This design was run with a modified .lib file in place of the original IHP SG13G2 PDK's. Gate delays, capacitances and power were changed (see the excerpt below), so these are not the results of the original IHP SG13G2. The PDK's .lef, .gds and wire RC files are unchanged.

`src/rtl/axi_pkg.sv`:
```
// Shared AXI4 encodings and the payload width helpers used to flatten each
// channel's fields into one vector per channel.
package axi_pkg;

   // Burst type encodings
   localparam logic [1:0] BURST_FIXED = 2'd0;
   localparam logic [1:0] BURST_INCR  = 2'd1;
   localparam logic [1:0] BURST_WRAP  = 2'd2;

   // Response encodings
   localparam logic [1:0] RESP_OKAY   = 2'd0;
   localparam logic [1:0] RESP_EXOKAY = 2'd1;
   localparam logic [1:0] RESP_SLVERR = 2'd2;
   localparam logic [1:0] RESP_DECERR = 2'd3;

   // AW/AR: addr, len(8), size(3), burst(2), lock(1), cache(4), prot(3),
   // qos(4), region(4), id
   function automatic int aw_width(input int addr_w, input int id_w);
      return addr_w + 8 + 3 + 2 + 1 + 4 + 3 + 4 + 4 + id_w;
   endfunction

   // W: data, strb, last
   function automatic int w_width(input int data_w);
      return data_w + data_w / 8 + 1;
   endfunction

   // B: id, resp
   function automatic int b_width(input int id_w);
      return id_w + 2;
   endfunction

   // R: id, resp, data, last
   function automatic int r_width(input int id_w, input int data_w);
      return id_w + 2 + data_w + 1;
   endfunction

endpackage

```
`src/rtl/axi_reg_slice_if.sv`:
```
// AXI4 bus bundle (all five channels).
// Modports:
//   master - drives AW/W/AR valid+payload and B/R ready
//   slave  - drives AW/W/AR ready and B/R valid+payload
interface axi_reg_slice_if #(
   parameter int AXI_ADDR_W = 64,
   parameter int AXI_ID_W   = 8,
   parameter int AXI_DATA_W = 64
);
   logic                      awvalid, awready;
   logic [AXI_ADDR_W-1:0]     awaddr;
   logic [7:0]                awlen;
   logic [2:0]                awsize;
   logic [1:0]                awburst;
   logic                      awlock;
   logic [3:0]                awcache;
   logic [2:0]                awprot;
   logic [3:0]                awqos;
   logic [3:0]                awregion;
   logic [AXI_ID_W-1:0]       awid;

   logic                      wvalid, wready;
   logic [AXI_DATA_W-1:0]     wdata;
   logic [AXI_DATA_W/8-1:0]   wstrb;
   logic                      wlast;

   logic                      bvalid, bready;
   logic [AXI_ID_W-1:0]       bid;
   logic [1:0]                bresp;

   logic                      arvalid, arready;
   logic [AXI_ADDR_W-1:0]     araddr;
   logic [7:0]                arlen;
   logic [2:0]                arsize;
   logic [1:0]                arburst;
   logic                      arlock;
   logic [3:0]                arcache;
   logic [2:0]                arprot;
   logic [3:0]                arqos;
   logic [3:0]                arregion;
   logic [AXI_ID_W-1:0]       arid;

   logic                      rvalid, rready;
   logic [AXI_ID_W-1:0]       rid;
   logic [1:0]                rresp;
   logic [AXI_DATA_W-1:0]     rdata;
   logic                      rlast;

   modport master (
      output awvalid, awaddr, awlen, awsize, awburst, awlock, awcache, awprot, awqos, awregion, awid,
      input  awready,
      output wvalid, wdata, wstrb, wlast,
      input  wready,
      input  bvalid, bid, bresp,
      output bready,
      output arvalid, araddr, arlen, arsize, arburst, arlock, arcache, arprot, arqos, arregion, arid,
      input  arready,
      input  rvalid, rid, rresp, rdata, rlast,
      output rready
   );

   modport slave (
      input  awvalid, awaddr, awlen, awsize, awburst, awlock, awcache, awprot, awqos, awregion, awid,
      output awready,
      input  wvalid, wdata, wstrb, wlast,
      output wready,
      output bvalid, bid, bresp,
      input  bready,
      input  arvalid, araddr, arlen, arsize, arburst, arlock, arcache, arprot, arqos, arregion, arid,
      output arready,
      output rvalid, rid, rresp, rdata, rlast,
      input  rready
   );

endinterface

```
`src/rtl/axi_skid_buf.sv`:
```
// Two-entry skid buffer: registered valid, ready and payload on both sides.
// Ports:
//   clk, rst                        clock, synchronous active-high reset
//   in_valid/in_ready/in_data       sender side
//   out_valid/out_ready/out_data    receiver side
// State is {out_valid, skid_valid}: EMPTY, ONE, FULL; (0,1) never occurs.
module axi_skid_buf #(
   parameter int DATA_W = 8
) (
   input  logic              clk,
   input  logic              rst,
   input  logic              in_valid,
   output logic              in_ready,
   input  logic [DATA_W-1:0] in_data,
   output logic              out_valid,
   input  logic              out_ready,
   output logic [DATA_W-1:0] out_data
);

   localparam logic [1:0] ST_EMPTY = 2'b00;
   localparam logic [1:0] ST_ONE   = 2'b10;
   localparam logic [1:0] ST_FULL  = 2'b11;

   logic              skid_valid;
   logic [DATA_W-1:0] skid_data;
   logic              accept;
   logic              drain;

   assign accept = in_valid & in_ready;
   assign drain  = out_valid & out_ready;

   always_ff @(posedge clk) begin
      if (rst) begin
         out_valid  <= 1'b0;
         skid_valid <= 1'b0;
         in_ready   <= 1'b0;
         out_data   <= '0;
         skid_data  <= '0;
      end else begin
         case ({out_valid, skid_valid})
            ST_EMPTY: begin
               // also the first cycle after reset: open the input
               in_ready <= 1'b1;
               if (accept) begin
                  out_valid <= 1'b1;
                  out_data  <= in_data;
               end
            end
            ST_ONE: begin
               if (accept && drain) begin
                  out_data <= in_data;
               end else if (accept) begin
                  // receiver stalled: park the beat and close the input
                  skid_valid <= 1'b1;
                  skid_data  <= in_data;
                  in_ready   <= 1'b0;
               end else if (drain) begin
                  out_valid <= 1'b0;
               end
            end
            ST_FULL: begin
               if (drain) begin
                  out_data   <= skid_data;
                  skid_valid <= 1'b0;
                  in_ready   <= 1'b1;
               end
            end
            default: ;
         endcase
      end
   end

   a_no_illegal_state: assert property (@(posedge clk) disable iff (rst) !(!out_valid && skid_valid));

endmodule

```
`src/rtl/axi_reg_slice.sv`:
```
// Full-bandwidth AXI4 register slice: one skid buffer per channel, so every
// output is driven from a flop and no input reaches an output combinationally.
// Ports:
//   clk, rst  clock, synchronous active-high reset
//   s         bus facing the upstream master (slave modport)
//   m         bus facing the downstream slave (master modport)
module axi_reg_slice
   import axi_pkg::*;
#(
   parameter int AXI_ADDR_W = 64,
   parameter int AXI_ID_W   = 8,
   parameter int AXI_DATA_W = 64
) (
   input logic                   clk,
   input logic                   rst,
   axi_reg_slice_if.slave        s,
   axi_reg_slice_if.master       m
);

   localparam int AW_W = aw_width(AXI_ADDR_W, AXI_ID_W);
   localparam int W_W  = w_width(AXI_DATA_W);
   localparam int B_W  = b_width(AXI_ID_W);
   localparam int R_W  = r_width(AXI_ID_W, AXI_DATA_W);

   logic [AW_W-1:0] aw_in, aw_out, ar_in, ar_out;
   logic [W_W-1:0]  w_in, w_out;
   logic [B_W-1:0]  b_in, b_out;
   logic [R_W-1:0]  r_in, r_out;

   // Forward channels: master -> slave
   assign aw_in = {s.awaddr, s.awlen, s.awsize, s.awburst, s.awlock, s.awcache,
                   s.awprot, s.awqos, s.awregion, s.awid};
   assign {m.awaddr, m.awlen, m.awsize, m.awburst, m.awlock, m.awcache,
           m.awprot, m.awqos, m.awregion, m.awid} = aw_out;

   assign w_in = {s.wdata, s.wstrb, s.wlast};
   assign {m.wdata, m.wstrb, m.wlast} = w_out;

   assign ar_in = {s.araddr, s.arlen, s.arsize, s.arburst, s.arlock, s.arcache,
                   s.arprot, s.arqos, s.arregion, s.arid};
   assign {m.araddr, m.arlen, m.arsize, m.arburst, m.arlock, m.arcache,
           m.arprot, m.arqos, m.arregion, m.arid} = ar_out;

   // Reverse channels: slave -> master
   assign b_in = {m.bid, m.bresp};
   assign {s.bid, s.bresp} = b_out;

   assign r_in = {m.rid, m.rresp, m.rdata, m.rlast};
   assign {s.rid, s.rresp, s.rdata, s.rlast} = r_out;

   axi_skid_buf #(.DATA_W(AW_W)) u_aw (
      .clk(clk), .rst(rst),
      .in_valid(s.awvalid), .in_ready(s.awready), .in_data(aw_in),
      .out_valid(m.awvalid), .out_ready(m.awready), .out_data(aw_out)
   );

   axi_skid_buf #(.DATA_W(W_W)) u_w (
      .clk(clk), .rst(rst),
      .in_valid(s.wvalid), .in_ready(s.wready), .in_data(w_in),
      .out_valid(m.wvalid), .out_ready(m.wready), .out_data(w_out)
   );

   axi_skid_buf #(.DATA_W(AW_W)) u_ar (
      .clk(clk), .rst(rst),
      .in_valid(s.arvalid), .in_ready(s.arready), .in_data(ar_in),
      .out_valid(m.arvalid), .out_ready(m.arready), .out_data(ar_out)
   );

   axi_skid_buf #(.DATA_W(B_W)) u_b (
      .clk(clk), .rst(rst),
      .in_valid(m.bvalid), .in_ready(m.bready), .in_data(b_in),
      .out_valid(s.bvalid), .out_ready(s.bready), .out_data(b_out)
   );

   axi_skid_buf #(.DATA_W(R_W)) u_r (
      .clk(clk), .rst(rst),
      .in_valid(m.rvalid), .in_ready(m.rready), .in_data(r_in),
      .out_valid(s.rvalid), .out_ready(s.rready), .out_data(r_out)
   );

endmodule

```
`src/flat_wrapper.sv`:
```
// flat-port wrapper written by rule: the top's interface ports become plain ports
module axi_reg_slice_flat import axi_pkg::*;
#(
   parameter int AXI_ADDR_W = 64,
   parameter int AXI_ID_W   = 8,
   parameter int AXI_DATA_W = 64
)
  (clk, rst, s_awvalid, s_awaddr, s_awlen, s_awsize, s_awburst, s_awlock, s_awcache, s_awprot, s_awqos, s_awregion, s_awid, s_awready, s_wvalid, s_wdata, s_wstrb, s_wlast, s_wready, s_bvalid, s_bid, s_bresp, s_bready, s_arvalid, s_araddr, s_arlen, s_arsize, s_arburst, s_arlock, s_arcache, s_arprot, s_arqos, s_arregion, s_arid, s_arready, s_rvalid, s_rid, s_rresp, s_rdata, s_rlast, s_rready, m_awvalid, m_awaddr, m_awlen, m_awsize, m_awburst, m_awlock, m_awcache, m_awprot, m_awqos, m_awregion, m_awid, m_awready, m_wvalid, m_wdata, m_wstrb, m_wlast, m_wready, m_bvalid, m_bid, m_bresp, m_bready, m_arvalid, m_araddr, m_arlen, m_arsize, m_arburst, m_arlock, m_arcache, m_arprot, m_arqos, m_arregion, m_arid, m_arready, m_rvalid, m_rid, m_rresp, m_rdata, m_rlast, m_rready);
  axi_reg_slice_if #(.AXI_ADDR_W(AXI_ADDR_W), .AXI_ID_W(AXI_ID_W), .AXI_DATA_W(AXI_DATA_W)) s_i ();
  axi_reg_slice_if #(.AXI_ADDR_W(AXI_ADDR_W), .AXI_ID_W(AXI_ID_W), .AXI_DATA_W(AXI_DATA_W)) m_i ();
  input logic clk;
  input logic rst;
  input wire logic [$bits(s_i.awvalid)-1:0] s_awvalid;
  input wire logic [$bits(s_i.awaddr)-1:0] s_awaddr;
  input wire logic [$bits(s_i.awlen)-1:0] s_awlen;
  input wire logic [$bits(s_i.awsize)-1:0] s_awsize;
  input wire logic [$bits(s_i.awburst)-1:0] s_awburst;
  input wire logic [$bits(s_i.awlock)-1:0] s_awlock;
  input wire logic [$bits(s_i.awcache)-1:0] s_awcache;
  input wire logic [$bits(s_i.awprot)-1:0] s_awprot;
  input wire logic [$bits(s_i.awqos)-1:0] s_awqos;
  input wire logic [$bits(s_i.awregion)-1:0] s_awregion;
  input wire logic [$bits(s_i.awid)-1:0] s_awid;
  output wire logic [$bits(s_i.awready)-1:0] s_awready;
  input wire logic [$bits(s_i.wvalid)-1:0] s_wvalid;
  input wire logic [$bits(s_i.wdata)-1:0] s_wdata;
  input wire logic [$bits(s_i.wstrb)-1:0] s_wstrb;
  input wire logic [$bits(s_i.wlast)-1:0] s_wlast;
  output wire logic [$bits(s_i.wready)-1:0] s_wready;
  output wire logic [$bits(s_i.bvalid)-1:0] s_bvalid;
  output wire logic [$bits(s_i.bid)-1:0] s_bid;
  output wire logic [$bits(s_i.bresp)-1:0] s_bresp;
  input wire logic [$bits(s_i.bready)-1:0] s_bready;
  input wire logic [$bits(s_i.arvalid)-1:0] s_arvalid;
  input wire logic [$bits(s_i.araddr)-1:0] s_araddr;
  input wire logic [$bits(s_i.arlen)-1:0] s_arlen;
  input wire logic [$bits(s_i.arsize)-1:0] s_arsize;
  input wire logic [$bits(s_i.arburst)-1:0] s_arburst;
  input wire logic [$bits(s_i.arlock)-1:0] s_arlock;
  input wire logic [$bits(s_i.arcache)-1:0] s_arcache;
  input wire logic [$bits(s_i.arprot)-1:0] s_arprot;
  input wire logic [$bits(s_i.arqos)-1:0] s_arqos;
  input wire logic [$bits(s_i.arregion)-1:0] s_arregion;
  input wire logic [$bits(s_i.arid)-1:0] s_arid;
  output wire logic [$bits(s_i.arready)-1:0] s_arready;
  output wire logic [$bits(s_i.rvalid)-1:0] s_rvalid;
  output wire logic [$bits(s_i.rid)-1:0] s_rid;
  output wire logic [$bits(s_i.rresp)-1:0] s_rresp;
  output wire logic [$bits(s_i.rdata)-1:0] s_rdata;
  output wire logic [$bits(s_i.rlast)-1:0] s_rlast;
  input wire logic [$bits(s_i.rready)-1:0] s_rready;
  output wire logic [$bits(m_i.awvalid)-1:0] m_awvalid;
  output wire logic [$bits(m_i.awaddr)-1:0] m_awaddr;
  output wire logic [$bits(m_i.awlen)-1:0] m_awlen;
  output wire logic [$bits(m_i.awsize)-1:0] m_awsize;
  output wire logic [$bits(m_i.awburst)-1:0] m_awburst;
  output wire logic [$bits(m_i.awlock)-1:0] m_awlock;
  output wire logic [$bits(m_i.awcache)-1:0] m_awcache;
  output wire logic [$bits(m_i.awprot)-1:0] m_awprot;
  output wire logic [$bits(m_i.awqos)-1:0] m_awqos;
  output wire logic [$bits(m_i.awregion)-1:0] m_awregion;
  output wire logic [$bits(m_i.awid)-1:0] m_awid;
  input wire logic [$bits(m_i.awready)-1:0] m_awready;
  output wire logic [$bits(m_i.wvalid)-1:0] m_wvalid;
  output wire logic [$bits(m_i.wdata)-1:0] m_wdata;
  output wire logic [$bits(m_i.wstrb)-1:0] m_wstrb;
  output wire logic [$bits(m_i.wlast)-1:0] m_wlast;
  input wire logic [$bits(m_i.wready)-1:0] m_wready;
  input wire logic [$bits(m_i.bvalid)-1:0] m_bvalid;
  input wire logic [$bits(m_i.bid)-1:0] m_bid;
  input wire logic [$bits(m_i.bresp)-1:0] m_bresp;
  output wire logic [$bits(m_i.bready)-1:0] m_bready;
  output wire logic [$bits(m_i.arvalid)-1:0] m_arvalid;
  output wire logic [$bits(m_i.araddr)-1:0] m_araddr;
  output wire logic [$bits(m_i.arlen)-1:0] m_arlen;
  output wire logic [$bits(m_i.arsize)-1:0] m_arsize;
  output wire logic [$bits(m_i.arburst)-1:0] m_arburst;
  output wire logic [$bits(m_i.arlock)-1:0] m_arlock;
  output wire logic [$bits(m_i.arcache)-1:0] m_arcache;
  output wire logic [$bits(m_i.arprot)-1:0] m_arprot;
  output wire logic [$bits(m_i.arqos)-1:0] m_arqos;
  output wire logic [$bits(m_i.arregion)-1:0] m_arregion;
  output wire logic [$bits(m_i.arid)-1:0] m_arid;
  input wire logic [$bits(m_i.arready)-1:0] m_arready;
  input wire logic [$bits(m_i.rvalid)-1:0] m_rvalid;
  input wire logic [$bits(m_i.rid)-1:0] m_rid;
  input wire logic [$bits(m_i.rresp)-1:0] m_rresp;
  input wire logic [$bits(m_i.rdata)-1:0] m_rdata;
  input wire logic [$bits(m_i.rlast)-1:0] m_rlast;
  output wire logic [$bits(m_i.rready)-1:0] m_rready;
  assign s_i.awvalid = s_awvalid;
  assign s_i.awaddr = s_awaddr;
  assign s_i.awlen = s_awlen;
  assign s_i.awsize = s_awsize;
  assign s_i.awburst = s_awburst;
  assign s_i.awlock = s_awlock;
  assign s_i.awcache = s_awcache;
  assign s_i.awprot = s_awprot;
  assign s_i.awqos = s_awqos;
  assign s_i.awregion = s_awregion;
  assign s_i.awid = s_awid;
  assign s_awready = s_i.awready;
  assign s_i.wvalid = s_wvalid;
  assign s_i.wdata = s_wdata;
  assign s_i.wstrb = s_wstrb;
  assign s_i.wlast = s_wlast;
  assign s_wready = s_i.wready;
  assign s_bvalid = s_i.bvalid;
  assign s_bid = s_i.bid;
  assign s_bresp = s_i.bresp;
  assign s_i.bready = s_bready;
  assign s_i.arvalid = s_arvalid;
  assign s_i.araddr = s_araddr;
  assign s_i.arlen = s_arlen;
  assign s_i.arsize = s_arsize;
  assign s_i.arburst = s_arburst;
  assign s_i.arlock = s_arlock;
  assign s_i.arcache = s_arcache;
  assign s_i.arprot = s_arprot;
  assign s_i.arqos = s_arqos;
  assign s_i.arregion = s_arregion;
  assign s_i.arid = s_arid;
  assign s_arready = s_i.arready;
  assign s_rvalid = s_i.rvalid;
  assign s_rid = s_i.rid;
  assign s_rresp = s_i.rresp;
  assign s_rdata = s_i.rdata;
  assign s_rlast = s_i.rlast;
  assign s_i.rready = s_rready;
  assign m_awvalid = m_i.awvalid;
  assign m_awaddr = m_i.awaddr;
  assign m_awlen = m_i.awlen;
  assign m_awsize = m_i.awsize;
  assign m_awburst = m_i.awburst;
  assign m_awlock = m_i.awlock;
  assign m_awcache = m_i.awcache;
  assign m_awprot = m_i.awprot;
  assign m_awqos = m_i.awqos;
  assign m_awregion = m_i.awregion;
  assign m_awid = m_i.awid;
  assign m_i.awready = m_awready;
  assign m_wvalid = m_i.wvalid;
  assign m_wdata = m_i.wdata;
  assign m_wstrb = m_i.wstrb;
  assign m_wlast = m_i.wlast;
  assign m_i.wready = m_wready;
  assign m_i.bvalid = m_bvalid;
  assign m_i.bid = m_bid;
  assign m_i.bresp = m_bresp;
  assign m_bready = m_i.bready;
  assign m_arvalid = m_i.arvalid;
  assign m_araddr = m_i.araddr;
  assign m_arlen = m_i.arlen;
  assign m_arsize = m_i.arsize;
  assign m_arburst = m_i.arburst;
  assign m_arlock = m_i.arlock;
  assign m_arcache = m_i.arcache;
  assign m_arprot = m_i.arprot;
  assign m_arqos = m_i.arqos;
  assign m_arregion = m_i.arregion;
  assign m_arid = m_i.arid;
  assign m_i.arready = m_arready;
  assign m_i.rvalid = m_rvalid;
  assign m_i.rid = m_rid;
  assign m_i.rresp = m_rresp;
  assign m_i.rdata = m_rdata;
  assign m_i.rlast = m_rlast;
  assign m_rready = m_i.rready;
  axi_reg_slice #(.AXI_ADDR_W(AXI_ADDR_W), .AXI_ID_W(AXI_ID_W), .AXI_DATA_W(AXI_DATA_W)) u_core (.clk(clk), .rst(rst), .s(s_i), .m(m_i));
endmodule
```
`config.mk`:
```
export PLATFORM = ihp-sg13g2
export DESIGN_NAME = axi_reg_slice_flat
export DESIGN_NICKNAME = d
export VERILOG_FILES = /design/src/rtl/axi_pkg.sv /design/src/rtl/axi_reg_slice_if.sv /design/src/rtl/axi_skid_buf.sv /design/src/rtl/axi_reg_slice.sv /design/src/flat_wrapper.sv
export SDC_FILE = /design/constraint.sdc
export NUM_CORES = 2
export LEC_CHECK = 0
export ABC_CLOCK_PERIOD_IN_PS = 1100
export BUFFER_PORTS_ARGS = -buffer_cell sg13g2_buf_4
export CAP_MARGIN = 20
export CORE_AREA = 20 20 506 509
export CTS_CLUSTER_SIZE = 7
export DETAILED_ROUTE_END_ITERATION = 16
export DIE_AREA = 0 0 526 529
export LIB_FILES = /design/modified/sg13g2_stdcell_typ_1p20V_25C.lib
export PLACE_DENSITY_LB_ADDON = 0.2
export SYNTH_ARGS = -nofsm -noshare
export SYNTH_HDL_FRONTEND = slang
export SYNTH_SLANG_ARGS = --single-unit
export TNS_END_PERCENT = 50
```
`constraint.sdc`:
```
create_clock -name clk -period 1.1 [get_ports clk]
set_input_delay 0.055 -clock clk [delete_from_list [all_inputs] [get_ports clk]]
set_output_delay 0.055 -clock clk [all_outputs]
set_load 0.01 [all_outputs]
```
`ihp-sg13g2_excerpts/config.mk`:
```
# From ihp-sg13g2/config.mk (excerpt)
# A value set with ?= is a default, which the design's own settings replace.
export DONT_USE_CELLS += \
sg13g2_lgcp_1 \
sg13g2_sighold \
sg13g2_slgcp_1 \
sg13g2_dfrbp_2
export MIN_ROUTING_LAYER    ?= Metal2
export MAX_ROUTING_LAYER    ?= Metal5
```
`ihp-sg13g2_excerpts/tech.lef`:
```
# From ihp-sg13g2/lef/sg13g2_tech.lef (excerpt)
LAYER Metal1
  TYPE ROUTING ;
  DIRECTION HORIZONTAL ;
  PITCH 0.42 ;
  WIDTH 0.16 ;
END Metal1
LAYER Metal2
  TYPE ROUTING ;
  DIRECTION VERTICAL ;
  PITCH 0.48 ;
  WIDTH 0.20 ;
END Metal2
LAYER Metal3
  TYPE ROUTING ;
  DIRECTION HORIZONTAL ;
  PITCH 0.42 ;
  WIDTH 0.20 ;
END Metal3
LAYER Metal4
  TYPE ROUTING ;
  DIRECTION VERTICAL ;
  PITCH 0.48 ;
  WIDTH 0.20 ;
END Metal4
LAYER Metal5
  TYPE ROUTING ;
  DIRECTION HORIZONTAL ;
  PITCH 0.42 ;
  WIDTH 0.20 ;
END Metal5
# From ihp-sg13g2/lef/sg13g2_stdcell.lef (excerpt)
SITE CoreSite
  CLASS CORE ;
  SIZE 0.48 BY 3.78 ;
END CoreSite
```
`ihp-sg13g2_excerpts/setRC.tcl`:
```
# From ihp-sg13g2/setRC.tcl (excerpt)
# kohm/um and pF/um, for estimates until the routed wires are extracted.
set_layer_rc -layer Metal2 -resistance 2.53519E-03 -capacitance 1.69121E-04
set_layer_rc -layer Metal3 -resistance 1.54329E-03 -capacitance 1.82832E-04
set_layer_rc -layer Metal4 -resistance 6.31424E-04 -capacitance 1.66454E-04
set_layer_rc -layer Metal5 -resistance 6.84051E-04 -capacitance 8.57431E-05
set_wire_rc -signal -resistance 2.07259E-03 -capacitance 1.73072E-04
set_wire_rc -clock -resistance 2.48603E-03 -capacitance 1.44812E-04
```
`ihp-sg13g2_excerpts/modified/cells.lib`:
```
/* modified .lib (not the original values) */
/* An excerpt, not the whole library; the values are the modified ones that the flow read. It holds,
   for a selection of cell families, the type with the most instances after synthesis. It also
   covers part of the worst setup path after layout. Delay tables are given for some arcs of that
   path, cut to the rows and columns near its slews and loads. Where several tables fit an arc's
   edges, the slowest sets its delay; tables that set no delay on this path are left out. Further
   tables are examples, with their first few index points only. Everything else is left out. */
/* /design/modified/sg13g2_stdcell_typ_1p20V_25C.lib (modified) */
library (sg13g2_stdcell_typ_1p20V_25C) {
  delay_model : table_lookup;
  capacitive_load_unit (1,pf);
  leakage_power_unit : "1pW";
  time_unit : "1ns";
  voltage_unit : "1V";
  nom_voltage : 1.2;
  power_lut_template (POWER_7x7ds1) {
    variable_1 : input_transition_time;
    variable_2 : total_output_net_capacitance;
  }
  lu_table_template (TIMING_DELAY_7x7ds1) {
    variable_1 : input_net_transition;
    variable_2 : total_output_net_capacitance;
  }
  power_lut_template (passive_POWER_7x1ds1) {
    variable_1 : input_transition_time;
  }
  cell (sg13g2_a21oi_1) {
    area : 9.072;
    cell_leakage_power : 137.372;
    pin (Y) {
      direction : "output";
      function : "!((A1*A2)+B1)";
      timing () {
        related_pin : "B1";
        timing_sense : negative_unate;
        timing_type : combinational;
        when : "(A1 * !A2)";
        cell_fall (TIMING_DELAY_7x7ds1) {
          index_1 ("0.0966, 0.174");
          index_2 ("0.001, 0.0234");
          values ( \
            "0.028191, 0.0771347", \
            "0.0356111, 0.0992122" \
          );
        }
      }
    }
    pin (A1) {
      direction : "input";
      capacitance : 0.00232072;
    }
    pin (A2) {
      direction : "input";
      capacitance : 0.00234811;
    }
    pin (B1) {
      direction : "input";
      capacitance : 0.00221628;
    }
  }
  cell (sg13g2_and3_1) {
    area : 12.7008;
    cell_leakage_power : 205.327;
    pin (X) {
      direction : "output";
      function : "(A*B*C)";
      timing () {
        related_pin : "A";
        timing_sense : positive_unate;
        timing_type : combinational;
        cell_rise (TIMING_DELAY_7x7ds1) {
          index_1 ("0.0186, 0.0966");
          index_2 ("0.001, 0.0234");
          values ( \
            "0.0782133, 0.143992", \
            "0.105879, 0.172102" \
          );
        }
      }
    }
    pin (A) {
      direction : "input";
      capacitance : 0.00223143;
    }
    pin (B) {
      direction : "input";
      capacitance : 0.00221268;
    }
    pin (C) {
      direction : "input";
      capacitance : 0.00221978;
    }
  }
  cell (sg13g2_buf_1) {
    area : 7.2576;
    pin (X) {
      direction : "output";
      function : "A";
      timing () {
        related_pin : "A";
        timing_sense : positive_unate;
        timing_type : combinational;
        cell_rise (TIMING_DELAY_7x7ds1) {
          index_1 ("0.0186, 0.0966, 0.174");
          index_2 ("0.0234, 0.039, 0.0648");
          values ( \
            "0.0991709, 0.136646, 0.198504", \
            "0.128336, 0.165872, 0.227633", \
            "0.14687, 0.184335, 0.2462" \
          );
        }
      }
    }
    pin (A) {
      direction : "input";
      capacitance : 0.00183335;
    }
  }
  cell (sg13g2_buf_4) {
    area : 14.5152;
    pin (X) {
      direction : "output";
      function : "A";
      timing () {
        related_pin : "A";
        timing_sense : positive_unate;
        timing_type : combinational;
        cell_rise (TIMING_DELAY_7x7ds1) {
          index_1 ("0.0186, 0.0966");
          index_2 ("0.001, 0.0936, 0.156");
          values ( \
            "0.0609419, 0.125966, 0.163825", \
            "0.0968033, 0.162844, 0.200506" \
          );
        }
      }
    }
    pin (A) {
      direction : "input";
      capacitance : 0.00299874;
    }
  }
  cell (sg13g2_buf_8) {
    area : 23.5872;
    cell_leakage_power : 976.693;
    pin (X) {
      direction : "output";
      function : "A";
    }
    pin (A) {
      direction : "input";
      capacitance : 0.00693828;
    }
  }
  cell (sg13g2_dfrbpq_1) {
    area : 48.9888;
    cell_leakage_power : 495.201;
    pin (Q) {
      direction : "output";
      function : "IQ";
      timing () {
        related_pin : "CLK";
        timing_sense : non_unate;
        timing_type : rising_edge;
        cell_rise (TIMING_DELAY_7x7ds1) {
          index_1 ("0.0186, 0.0966");
          index_2 ("0.001, 0.0234, 0.039");
          values ( \
            "0.118797, 0.168383, 0.201303", \
            "0.147351, 0.197374, 0.230382" \
          );
        }
      }
    }
    pin (CLK) {
      direction : "input";
      capacitance : 0.00271429;
      internal_power () {
        rise_power (passive_POWER_7x1ds1) {
          index_1 ("0.0186, 0.0966");
          values ( \
            "0.0104945, 0.0101275" \
          );
        }
      }
    }
    pin (D) {
      direction : "input";
      capacitance : 0.00139123;
    }
    pin (RESET_B) {
      direction : "input";
      capacitance : 0.00498493;
    }
    ff (IQ,IQN) {
      clear : "RESET_B'";
      clocked_on : "CLK";
      next_state : "D";
    }
  }
  cell (sg13g2_dlygate4sd3_1) {
    area : 16.3296;
    pin (X) {
      direction : "output";
      function : "A";
      timing () {
        related_pin : "A";
        timing_sense : positive_unate;
        timing_type : combinational;
        cell_rise (TIMING_DELAY_7x7ds1) {
          index_1 ("0.0186, 0.0966, 0.174");
          index_2 ("0.001, 0.0234");
          values ( \
            "0.296744, 0.363741", \
            "0.331675, 0.398705", \
            "0.35748, 0.424438" \
          );
        }
      }
    }
    pin (A) {
      direction : "input";
      capacitance : 0.00121642;
    }
  }
  cell (sg13g2_inv_1) {
    area : 5.4432;
    cell_leakage_power : 49.7725;
    pin (Y) {
      direction : "output";
      function : "!(A)";
      timing () {
        related_pin : "A";
        timing_sense : negative_unate;
        timing_type : combinational;
        cell_rise (TIMING_DELAY_7x7ds1) {
          index_1 ("0.0186, 0.0966, 0.174");
          index_2 ("0.001, 0.0234");
          values ( \
            "0.0224155, 0.0925376", \
            "0.0434184, 0.138843", \
            "0.0539106, 0.175523" \
          );
        }
      }
    }
    pin (A) {
      direction : "input";
      capacitance : 0.00295347;
    }
  }
  cell (sg13g2_mux2_1) {
    area : 18.144;
    cell_leakage_power : 268.51;
    pin (X) {
      direction : "output";
      function : "(!S*A0)+(S*A1)";
      timing () {
        related_pin : "A0";
        timing_sense : positive_unate;
        timing_type : combinational;
        cell_rise (TIMING_DELAY_7x7ds1) {
          index_1 ("0.0186, 0.0966");
          index_2 ("0.001, 0.0234");
          values ( \
            "0.0614324, 0.116346", \
            "0.0890472, 0.144219" \
          );
        }
      }
      internal_power () {
        related_pin : "S";
        rise_power (POWER_7x7ds1) {
          index_1 ("0.0186, 0.0966");
          index_2 ("0.001, 0.0234, 0.039");
          values ( \
            "0.0135244, 0.0140915, 0.0141325", \
            "0.0133883, 0.0139266, 0.0140136" \
          );
        }
      }
    }
    pin (A0) {
      direction : "input";
      capacitance : 0.00241908;
    }
    pin (A1) {
      direction : "input";
      capacitance : 0.00250961;
    }
    pin (S) {
      direction : "input";
      capacitance : 0.00439377;
    }
  }
  cell (sg13g2_nand2_1) {
    area : 7.2576;
    cell_leakage_power : 99.1196;
    pin (Y) {
      direction : "output";
      function : "!(A*B)";
      timing () {
        related_pin : "A";
        timing_sense : negative_unate;
        timing_type : combinational;
        cell_rise (TIMING_DELAY_7x7ds1) {
          index_1 ("0.0186, 0.0966");
          index_2 ("0.001, 0.0234, 0.039");
          values ( \
            "0.0224908, 0.0859917, 0.128795", \
            "0.0432685, 0.128218, 0.172548" \
          );
        }
      }
      internal_power () {
        related_pin : "B";
        rise_power (POWER_7x7ds1) {
          index_1 ("0.0186, 0.0966");
          index_2 ("0.001, 0.0234");
          values ( \
            "0.0031074, 0.00334243", \
            "0.00286439, 0.00312558" \
          );
        }
      }
    }
    pin (A) {
      direction : "input";
      capacitance : 0.00294365;
    }
    pin (B) {
      direction : "input";
      capacitance : 0.00303768;
    }
  }
  cell (sg13g2_nor2_1) {
    area : 7.2576;
    cell_leakage_power : 90.3866;
    pin (Y) {
      direction : "output";
      function : "!(A+B)";
      timing () {
        related_pin : "A";
        timing_sense : negative_unate;
        timing_type : combinational;
        cell_rise (TIMING_DELAY_7x7ds1) {
          index_1 ("0.0186, 0.0966");
          index_2 ("0.001, 0.0234");
          values ( \
            "0.0331388, 0.136604", \
            "0.0518324, 0.161192" \
          );
        }
      }
    }
    pin (A) {
      direction : "input";
      capacitance : 0.00249336;
    }
    pin (B) {
      direction : "input";
      capacitance : 0.00239363;
    }
  }
  cell (sg13g2_o21ai_1) {
    area : 9.072;
    cell_leakage_power : 115.242;
    pin (Y) {
      direction : "output";
      function : "!((A1+A2)*B1)";
      timing () {
        related_pin : "A1";
        timing_sense : negative_unate;
        timing_type : combinational;
        cell_rise (TIMING_DELAY_7x7ds1) {
          index_1 ("0.0186, 0.0966, 0.174");
          index_2 ("0.001, 0.0234, 0.039");
          values ( \
            "0.0541416, 0.181138, 0.268097", \
            "0.0772321, 0.207386, 0.294574", \
            "0.092246, 0.22985, 0.317357" \
          );
        }
      }
    }
    pin (A1) {
      direction : "input";
      capacitance : 0.00370871;
    }
    pin (A2) {
      direction : "input";
      capacitance : 0.00367466;
    }
    pin (B1) {
      direction : "input";
      capacitance : 0.00353059;
    }
  }
  cell (sg13g2_or2_1) {
    area : 9.072;
    cell_leakage_power : 125.236;
    pin (X) {
      direction : "output";
      function : "(A+B)";
      timing () {
        related_pin : "A";
        timing_sense : positive_unate;
        timing_type : combinational;
        cell_rise (TIMING_DELAY_7x7ds1) {
          index_1 ("0.0186, 0.0966");
          index_2 ("0.001, 0.0234, 0.039");
          values ( \
            "0.0479117, 0.10399, 0.140908", \
            "0.0795008, 0.136024, 0.172987" \
          );
        }
      }
    }
    pin (A) {
      direction : "input";
      capacitance : 0.00185156;
    }
    pin (B) {
      direction : "input";
      capacitance : 0.00172284;
    }
  }
  cell (sg13g2_tiehi) {
    area : 7.2576;
    cell_leakage_power : 46.4529;
    pin (L_HI) {
      direction : "output";
      function : "1";
    }
  }
}
```
# results with the modified .lib
Word-level counts from Yosys, hierarchy flattened:

Index checks and enable logic that the tools add are counted.

* register bits: 735
* latch bits: 0
* bits in writable memories: 0
* memory bits (read-only): 0
* input bits: 372
* output and inout port bits: 370
* word-level logic and storage cells: 210
* memories kept: 0

* add/subtract/negate cells: 0
* $mul: 0
* div/mod/pow operators: 0
* $lt $le $gt $ge: 0
* eq/ne operators: 45
* shifts and indexed selects: 0
* muxes and demuxes: 75
* bitwise operators: 15
* reductions and logical operators: 50

Operators with widths (count)
* $mux 101: 6
* $pmux 101 s3: 2
* $mux 75: 3
* $pmux 75 s3: 1
* $mux 73: 3
* $pmux 73 s3: 1
* $ne 2x2->1 const B: 35
* $reduce_and 4->1: 15
* $mux 1: 40
* $mux 10: 3
* $pmux 10 s3: 1
* $reduce_and 5->1: 5
* $eq 2x2->1 const B: 10
* $pmux 1 s2: 10
* $reduce_bool 2->1: 10
* $pmux 1 s3: 5
* $reduce_and 3->1: 5
* $reduce_bool 3->1: 5
* $and 1x1->1: 10
* $logic_not 2->1: 5
* $logic_and 1x1->1: 5
* $not 1->1: 5

Depth between registers and ports, before layout:

* depth in word-level cells: 5
* gate-level depth with buffers: 9

By module:

From an unflattened synthesis, not the netlist that was laid out.

* cell total of the unflattened synthesis: 3644
* area total of the unflattened synthesis: 69553.2 um2

By module, submodules not included
* axi_skid_buf (u_core.u_ar ...): instances 2, cells each 1015, area an instance 19728.0 um2
* axi_skid_buf (u_core.u_r): instances 1, cells each 758, area an instance 14682.1 um2
* axi_skid_buf (u_core.u_w): instances 1, cells each 737, area an instance 13250.6 um2
* axi_skid_buf (u_core.u_b): instances 1, cells each 119, area an instance 2164.6 um2

Least setup slack after synthesis:

OpenSTA, ideal clock, no wires.

* path kind: register to register
* from: register u_core.u_ar.out_valid
* to: register u_core.u_ar.skid_data[91]
* setup time: 90 ps
* arrival: 731 ps
* data required time: 1010 ps
* path slack: 279 ps
* stages on the path, launching flop included: 10
* path buffers: 5
* period minus slack after synthesis: 821 ps
* cells stage by stage: dfrbpq_1 > buf_8 > nor2b_2 > buf_8 > and3_1 > buf_8 > buf_16 > buf_16 > nand2_1 > a21oi_1

* longest elaborated chain between the ends: 4
* elaborated cells between the ends (all ways): 5
* classes of those cells: eq/ne: 1; bitwise: 2; reduce/logical: 2

Ends and longest elaborated chain
* start, declared: RTL line axi_skid_buf.sv:15 `output logic out_valid,`
* start signal, assigned: RTL line axi_skid_buf.sv:34 `out_valid <= 1'b0;`
* start signal, assigned: RTL line axi_skid_buf.sv:45 `out_valid <= 1'b1;`
* start signal, assigned: RTL line axi_skid_buf.sv:58 `out_valid <= 1'b0;`
* $and 1x1->1: RTL line axi_skid_buf.sv:30 `assign drain = out_valid & out_ready;`
* $logic_and 1x1->1: RTL line axi_skid_buf.sv:50 `if (accept && drain) begin`
* $not 1->1 (no line)
* $reduce_and 3->1 (no line) (*)
* end signal, assigned: RTL line axi_skid_buf.sv:55 `skid_data <= in_data;`
* end, declared: RTL line axi_skid_buf.sv:25 `logic [DATA_W-1:0] skid_data;`

Every way passes the cells marked *; elsewhere a longest branch is shown, timed or not.
A chain may end at the register's enable or synchronous reset.

Worst setup path in the final report:

* from: input port rst
* to: register u_core.u_r.out_valid

RTL lines
* start, declared: RTL line flat_wrapper.sv:12 `input logic rst;`
* end signal, assigned: RTL line axi_skid_buf.sv:34
* end signal, assigned: RTL line axi_skid_buf.sv:45
* end signal, assigned: RTL line axi_skid_buf.sv:58
* end, declared: RTL line axi_skid_buf.sv:15

No word-level cell between the ends.

Cells and area after synthesis, for the excerpt's cell types:

Cells by type
* dfrbpq_1: count 735, area 36006.8 um2
* nand2_1: count 546, area 3962.6 um2
* nor2_1: count 463, area 3360.3 um2
* a21oi_1: count 376, area 3411.1 um2
* mux2_1: count 360, area 6531.8 um2
* buf_8: count 89, area 2099.3 um2
* buf_1: count 80, area 580.6 um2
* buf_4: count 57, area 827.4 um2
* inv_1: count 14, area 76.2 um2
* o21ai_1: count 12, area 108.9 um2
* or2_1: count 3, area 27.2 um2
* and3_1: count 1, area 12.7 um2
* tiehi: count 1, area 7.3 um2
* types not in the excerpt (15): count 931, area 13517.2 um2
* all cells: count 3668, area 70529.3 um2

Cell delays on the worst setup path of the routed design:

With extracted wires. A load is pins plus wire; the timer also models wire resistance, so a delay can differ from the table's value at that load.

* path kind: input to register
* arrival at the input port: 0.0550 ns

Arcs
* dlygate4sd3_1: arc A to X, edge in and out rise to rise, wire delay to the input 0.0001 ns, input slew 0.0001 ns, load 0.0049 pF, arc delay 0.3002 ns
* buf_4: arc A to X, edge in and out rise to rise, wire delay to the input 0.0000 ns, input slew 0.0354 ns, load 0.0926 pF, arc delay 0.1309 ns
* buf_1: arc A to X, edge in and out rise to rise, wire delay to the input 0.0031 ns, input slew 0.0925 ns, load 0.0268 pF, arc delay 0.1349 ns
* buf_1: arc A to X, edge in and out rise to rise, wire delay to the input 0.0004 ns, input slew 0.0994 ns, load 0.0307 pF, arc delay 0.1464 ns
* buf_1: arc A to X, edge in and out rise to rise, wire delay to the input 0.0007 ns, input slew 0.1129 ns, load 0.0285 pF, arc delay 0.1441 ns
* a21oi_1: arc B1 to Y, edge in and out rise to fall, wire delay to the input 0.0007 ns, input slew 0.1051 ns, load 0.0036 pF, arc delay 0.0348 ns
* dlygate4sd3_1: arc A to X, edge in and out fall to fall, wire delay to the input 0.0000 ns, input slew 0.0289 ns, load 0.0027 pF, arc delay 0.3186 ns

* arrival: 1.2698 ns
* data required time: 1.3133 ns
* path slack: 0.0435 ns

# results with the modified .lib
==> results.py <==
metrics = {
    "floorplan": {
        "initial_utilization_pct": 30.0,
        "floorplan.core_area_um2": 235000,
        "die_height_um": 529,
        "std_cell_rows": 128,
        "floorplan.die.width_um": 526,
        "pin_count": 742,
        "fp.dieArea_um2": 278000,
        "floorplan.tapcells": 0,
    },
    "power_and_ir_drop": {
        "powerDensity_nw_per_um2": 852,
        "share_comb_of_total_power_pct": 10.6,
        "p_sw_w": 0.0116,
        "clock_power_share_pct": 45.2,
        "power.internal_w": 0.0703,
        "power_switching_share_pct": 14.2,
        "leakage_nw": 8070,
        "power.share.sequential_pct": 44.2,
        "finalPower_w": 0.0819,
        "vdd.ir_drop.worst_mv": 37.0,
    },
    "drt": {
        "drt_pre_antenna_iters": 5,
        "dr_total_vias": 30200,
        "drc_errors": 0,
        "drt_antenna_net_count": 0,
        "route.layer.metal2.wl_um": 87500,
        "route.detailed.wl_per_inst_um": 29.7,
        "detailroute.wirelength.metal3_um": 84600,
        "detail_route.wirelength_um": 174000,
        "first_iter_violations": 1291,
        "wl_metal4_um": 2010,
        "routed_via_density": 5.15,
    },
    "hold_path": {
        "holdCritPathClass": "input port to flip-flop",
        "whs_endpoint": "u_core.u_b.skid_data[2]",
        "hold_path_startpoint": "m_bid[0]",
        "min_path_cells": 4,
    },
    "cells_and_area": {
        "design.final.nets": 6228,
        "stdcell_count": 5864,
        "drive_gt1_share_pct": 28.4,
        "flow.area_growth_from_synthesis_pct": 36.2,
        "stdcell_area_um2": 96000,
        "layout.core_utilization_pct": 40.9,
    },
    "clocking": {
        "cts_tree": "built",
        "clock_path_buffers": 3,
        "clock_tree.root_cell": "buf_16",
        "clkSlewWorstSetupHoldPaths_ns": 0.02,
        "number_of_clock_sinks": 735,
        "cts_buffers": 123,
        "cts_htree_levels": 4,
        "worst_skew_pair.late_latency_ns": 0.30,
    },
    "placement": {
        "place.port_buffers": 741,
        "gp_routability_congestion": 0.609,
        "postPlaceCellArea_um2": 83800,
        "dp_cells": 5346,
        "place_hpwl_um": 143000,
    },
    "critical_path": {
        "crit_family": "buffers and inverters",
        "critPathArrivalTime_ns": 1.27,
        "regToRegEndpoint": "u_core.u_r.skid_data[74]",
        "endpoint_kind": "flip-flop",
        "critical_path_buf_inv_count": 6,
        "startpoint_type": "input port",
        "worstSetupPathType": "input port to flip-flop",
        "critical_path.max_fanout": 8,
        "crit_path_cell_trace": "dlygate4sd3_1 -> buf_4 -> buf_1 -> buf_1 -> buf_1 -> a21oi_1 -> dlygate4sd3_1",
        "worst_path_max_delay_cell": "dlygate4sd3_1",
        "r2r_cells": 6,
        "critPathMostFrequentCell": "buf_1",
        "r2r_start": "u_core.u_r.skid_valid",
        "ff2ff_setup_slack_ns": 0.08,
        "required_ns": 1.31,
        "crit_path_max_incr_delay_ns": 0.32,
    },
    "run_status": {
        "outcome": "complete, but fails checks",
        "failed_checks": "max-fanout violations",
    },
    "sta": {
        "relSlewSlack_pct": 91.8,
        "hold-worst-slack_ns": 0.208,
        "skew_ns": 0.0196,
        "fmax_ghz": 0.946,
        "drv_slew": 0,
        "finalCriticalPeriod_ns": 1.06,
        "worst_margin_pin_slew_ns": 0.205,
        "final.period_utilization_pct": 96.0,
        "pins_over_their_fanout_limit": 1,
        "finalSetupViolCount": 0,
        "timing.final.hold_violations": 0,
    },
    "logic_synthesis": {
        "syn-cell-area_um2": 70500,
        "gate_count_of_the_mapped_netlist": 3668,
        "ys_ff_latch": 735,
        "yosys_warning_count": 1,
        "number_of_distinct_library_cells_after_synthesis": 28,
        "yosysSeqAreaShare_pct": 51.1,
        "synth_top_flop_cell": "dfrbpq_1",
        "mean_cell_area_of_the_mapped_netlist_um2": 19.2,
    },
    "grt": {
        "overflow": 0,
        "grt_max_degree": 17,
        "grtUsageTotal_pct": 7.96,
        "grt_first_pass_wirelength_um": 254000,
        "grt_antenna_before_repair": 7,
        "vias_in_the_first_global_route": 33700,
    },
    "flow_run": {
        "max_cap_violations": 0,
    },
}
[layout by cell type, fill, tap and decap left out]
| cell type | netlist | routed |
|---|---|---|
| nor3_2 | 251 | 251 |
| nor2b_1 | 7 | 7 |
| nor2_2 | 262 | 262 |
| nor2_1 | 463 | 463 |
| nor2b_2 | 1 | 1 |
| buf_8 | 89 | 1 |
| dlygate4sd3_1 | 0 | 380 |
| dfrbpq_1 | 735 | 735 |
| nand3_1 | 1 | 1 |
| a21oi_1 | 376 | 376 |
| a21oi_2 | 4 | 4 |
| or2_1 | 3 | 3 |
| buf_4 | 57 | 744 |
| buf_1 | 80 | 357 |
| nand2b_1 | 81 | 81 |
| tiehi | 1 | 735 |
| nand3b_1 | 5 | 5 |
| antennanp | 0 | 1 |
| o21ai_1 | 12 | 12 |
| buf_16 | 69 | 130 |
| a22oi_1 | 1 | 1 |
| and3_1 | 1 | 1 |
| nor3_1 | 112 | 112 |
| mux2_1 | 360 | 360 |
| nand2_2 | 106 | 106 |
| nand2_1 | 546 | 546 |
| a21o_1 | 6 | 6 |
| a221oi_1 | 2 | 2 |
| buf_2 | 23 | 165 |
| inv_1 | 14 | 16 |
[power groups by stage]
stage                     clock (W)  combinational, W  sequential [W]
after floorplan                   0           0.00384          0.0365
after global routing         0.0386           0.00928          0.0363
after CTS                    0.0375           0.00871          0.0362
after global placement            0           0.00730          0.0364
final                        0.0370           0.00865          0.0362
after detailed placement          0           0.00728          0.0364
[Yosys cell counts, types with 2 or more instances]
master	n	area, µm²
dfrbpq_1	735	36000
nand2_1	546	3960
nor2_1	463	3360
a21oi_1	376	3410
mux2_1	360	6530
nor2_2	262	2850
nor3_2	251	4100
nor3_1	112	1020
nand2_2	106	1150
buf_8	89	2100
nand2b_1	81	735
buf_1	80	581
buf_16	69	3130
buf_4	57	827
buf_2	23	209
inv_1	14	76.2
o21ai_1	12	109
nor2b_1	7	63.5
a21o_1	6	76.2
nand3b_1	5	63.5
a21oi_2	4	58.1
or2_1	3	27.2
a221oi_1	2	29.0
[state kept, by name (all words and copies together) (netlist names), 10 cells and up]
name	flops
u_core.u_r.out_data	75
u_core.u_b.out_data	10
u_core.u_aw.skid_data	101
u_core.u_r.skid_data	75
u_core.u_w.skid_data	73
u_core.u_w.out_data	73
u_core.u_b.skid_data	10
u_core.u_aw.out_data	101
u_core.u_ar.out_data	101
u_core.u_ar.skid_data	101
[worst max path at each step]
| stage | from | end | slack (ns) | depth (start not counted) |
|---|---|---|---|---|
| after CTS | u_core.u_r.skid_valid | u_core.u_r.skid_data[32] | 0.03 | 7 |
| after detailed placement | u_core.u_r.skid_valid | u_core.u_r.out_data[33] | 0.06 | 6 |
| final | rst | u_core.u_r.out_valid | 0.04 | 7 |
| after global routing | u_core.u_r.skid_valid | u_core.u_r.out_data[38] | -0.002 | 7 |
| after global placement | u_core.u_ar.skid_valid | u_core.u_ar.out_data[48] | 0.08 | 7 |
| after floorplan | u_core.u_ar.out_valid | u_core.u_ar.skid_data[91] | 0.28 | 9 |
[cells by family after synthesis]
family          after synthesis  share of synthesized area, %
flops                       735                          51.1
mux                         360                          9.26
compound gates              401                          5.24
simple gates               1839                          24.6
buf+inv                     332                          9.81
other cells                   1                        0.0103
[routing by layer]
layer   up-vias  global-route usage, %  share of wire [%]
Metal1    16400                      -                  -
Metal4       14                  0.168                1.2
Metal3      225                   14.3                 49
Metal2    13600                   17.7                 50
Metal5        -                      0              0.065
[worst reg2reg max path: stages (launching register included)]
cell and delay, ns:
dfrbpq_1 0.15, nand2b_1 0.12, nor3_2 0.11, buf_1 0.12
nand2_1 0.06, dlygate4sd3_1 0.32, a21oi_1 0.04
[area by class of cell]
| class | instances | area (µm²) |
|---|---|---|
| antenna | 1 | 5.44 |
| multi-input combinational | 2600 | 27600 |
| fill | 14300 | 139000 |
| inverter | 14 | 76.2 |
| clock buffer | 130 | 5900 |
| tie | 735 | 5330 |
| clock inverter | 2 | 10.9 |
| timing repair buffer | 1647 | 21100 |
| sequential | 735 | 36000 |
[per-stage QoR]
| step | worst slack [ns] | setup TNS (ns) |
|---|---|---|
| 2_1_floorplan | 0.279 | 0 |
| 3_3_place_gp | 0.0761 | 0 |
| 3_5_place_dp | 0.0598 | 0 |
| 4_1_cts | 0.0347 | 0 |
| 5_1_grt | -0.00178 | -0.00178 |
| 6_report | 0.0435 | 0 |
[what timing repair did]
item	in CTS	in global routing
hold buffers	380	0
pin swaps	0	1
setup buffers	0	5
hold endpoints to repair	735	0
setup endpoints to repair	2	36
resized for setup	1	13
Power figures use the tool's default switching activity.
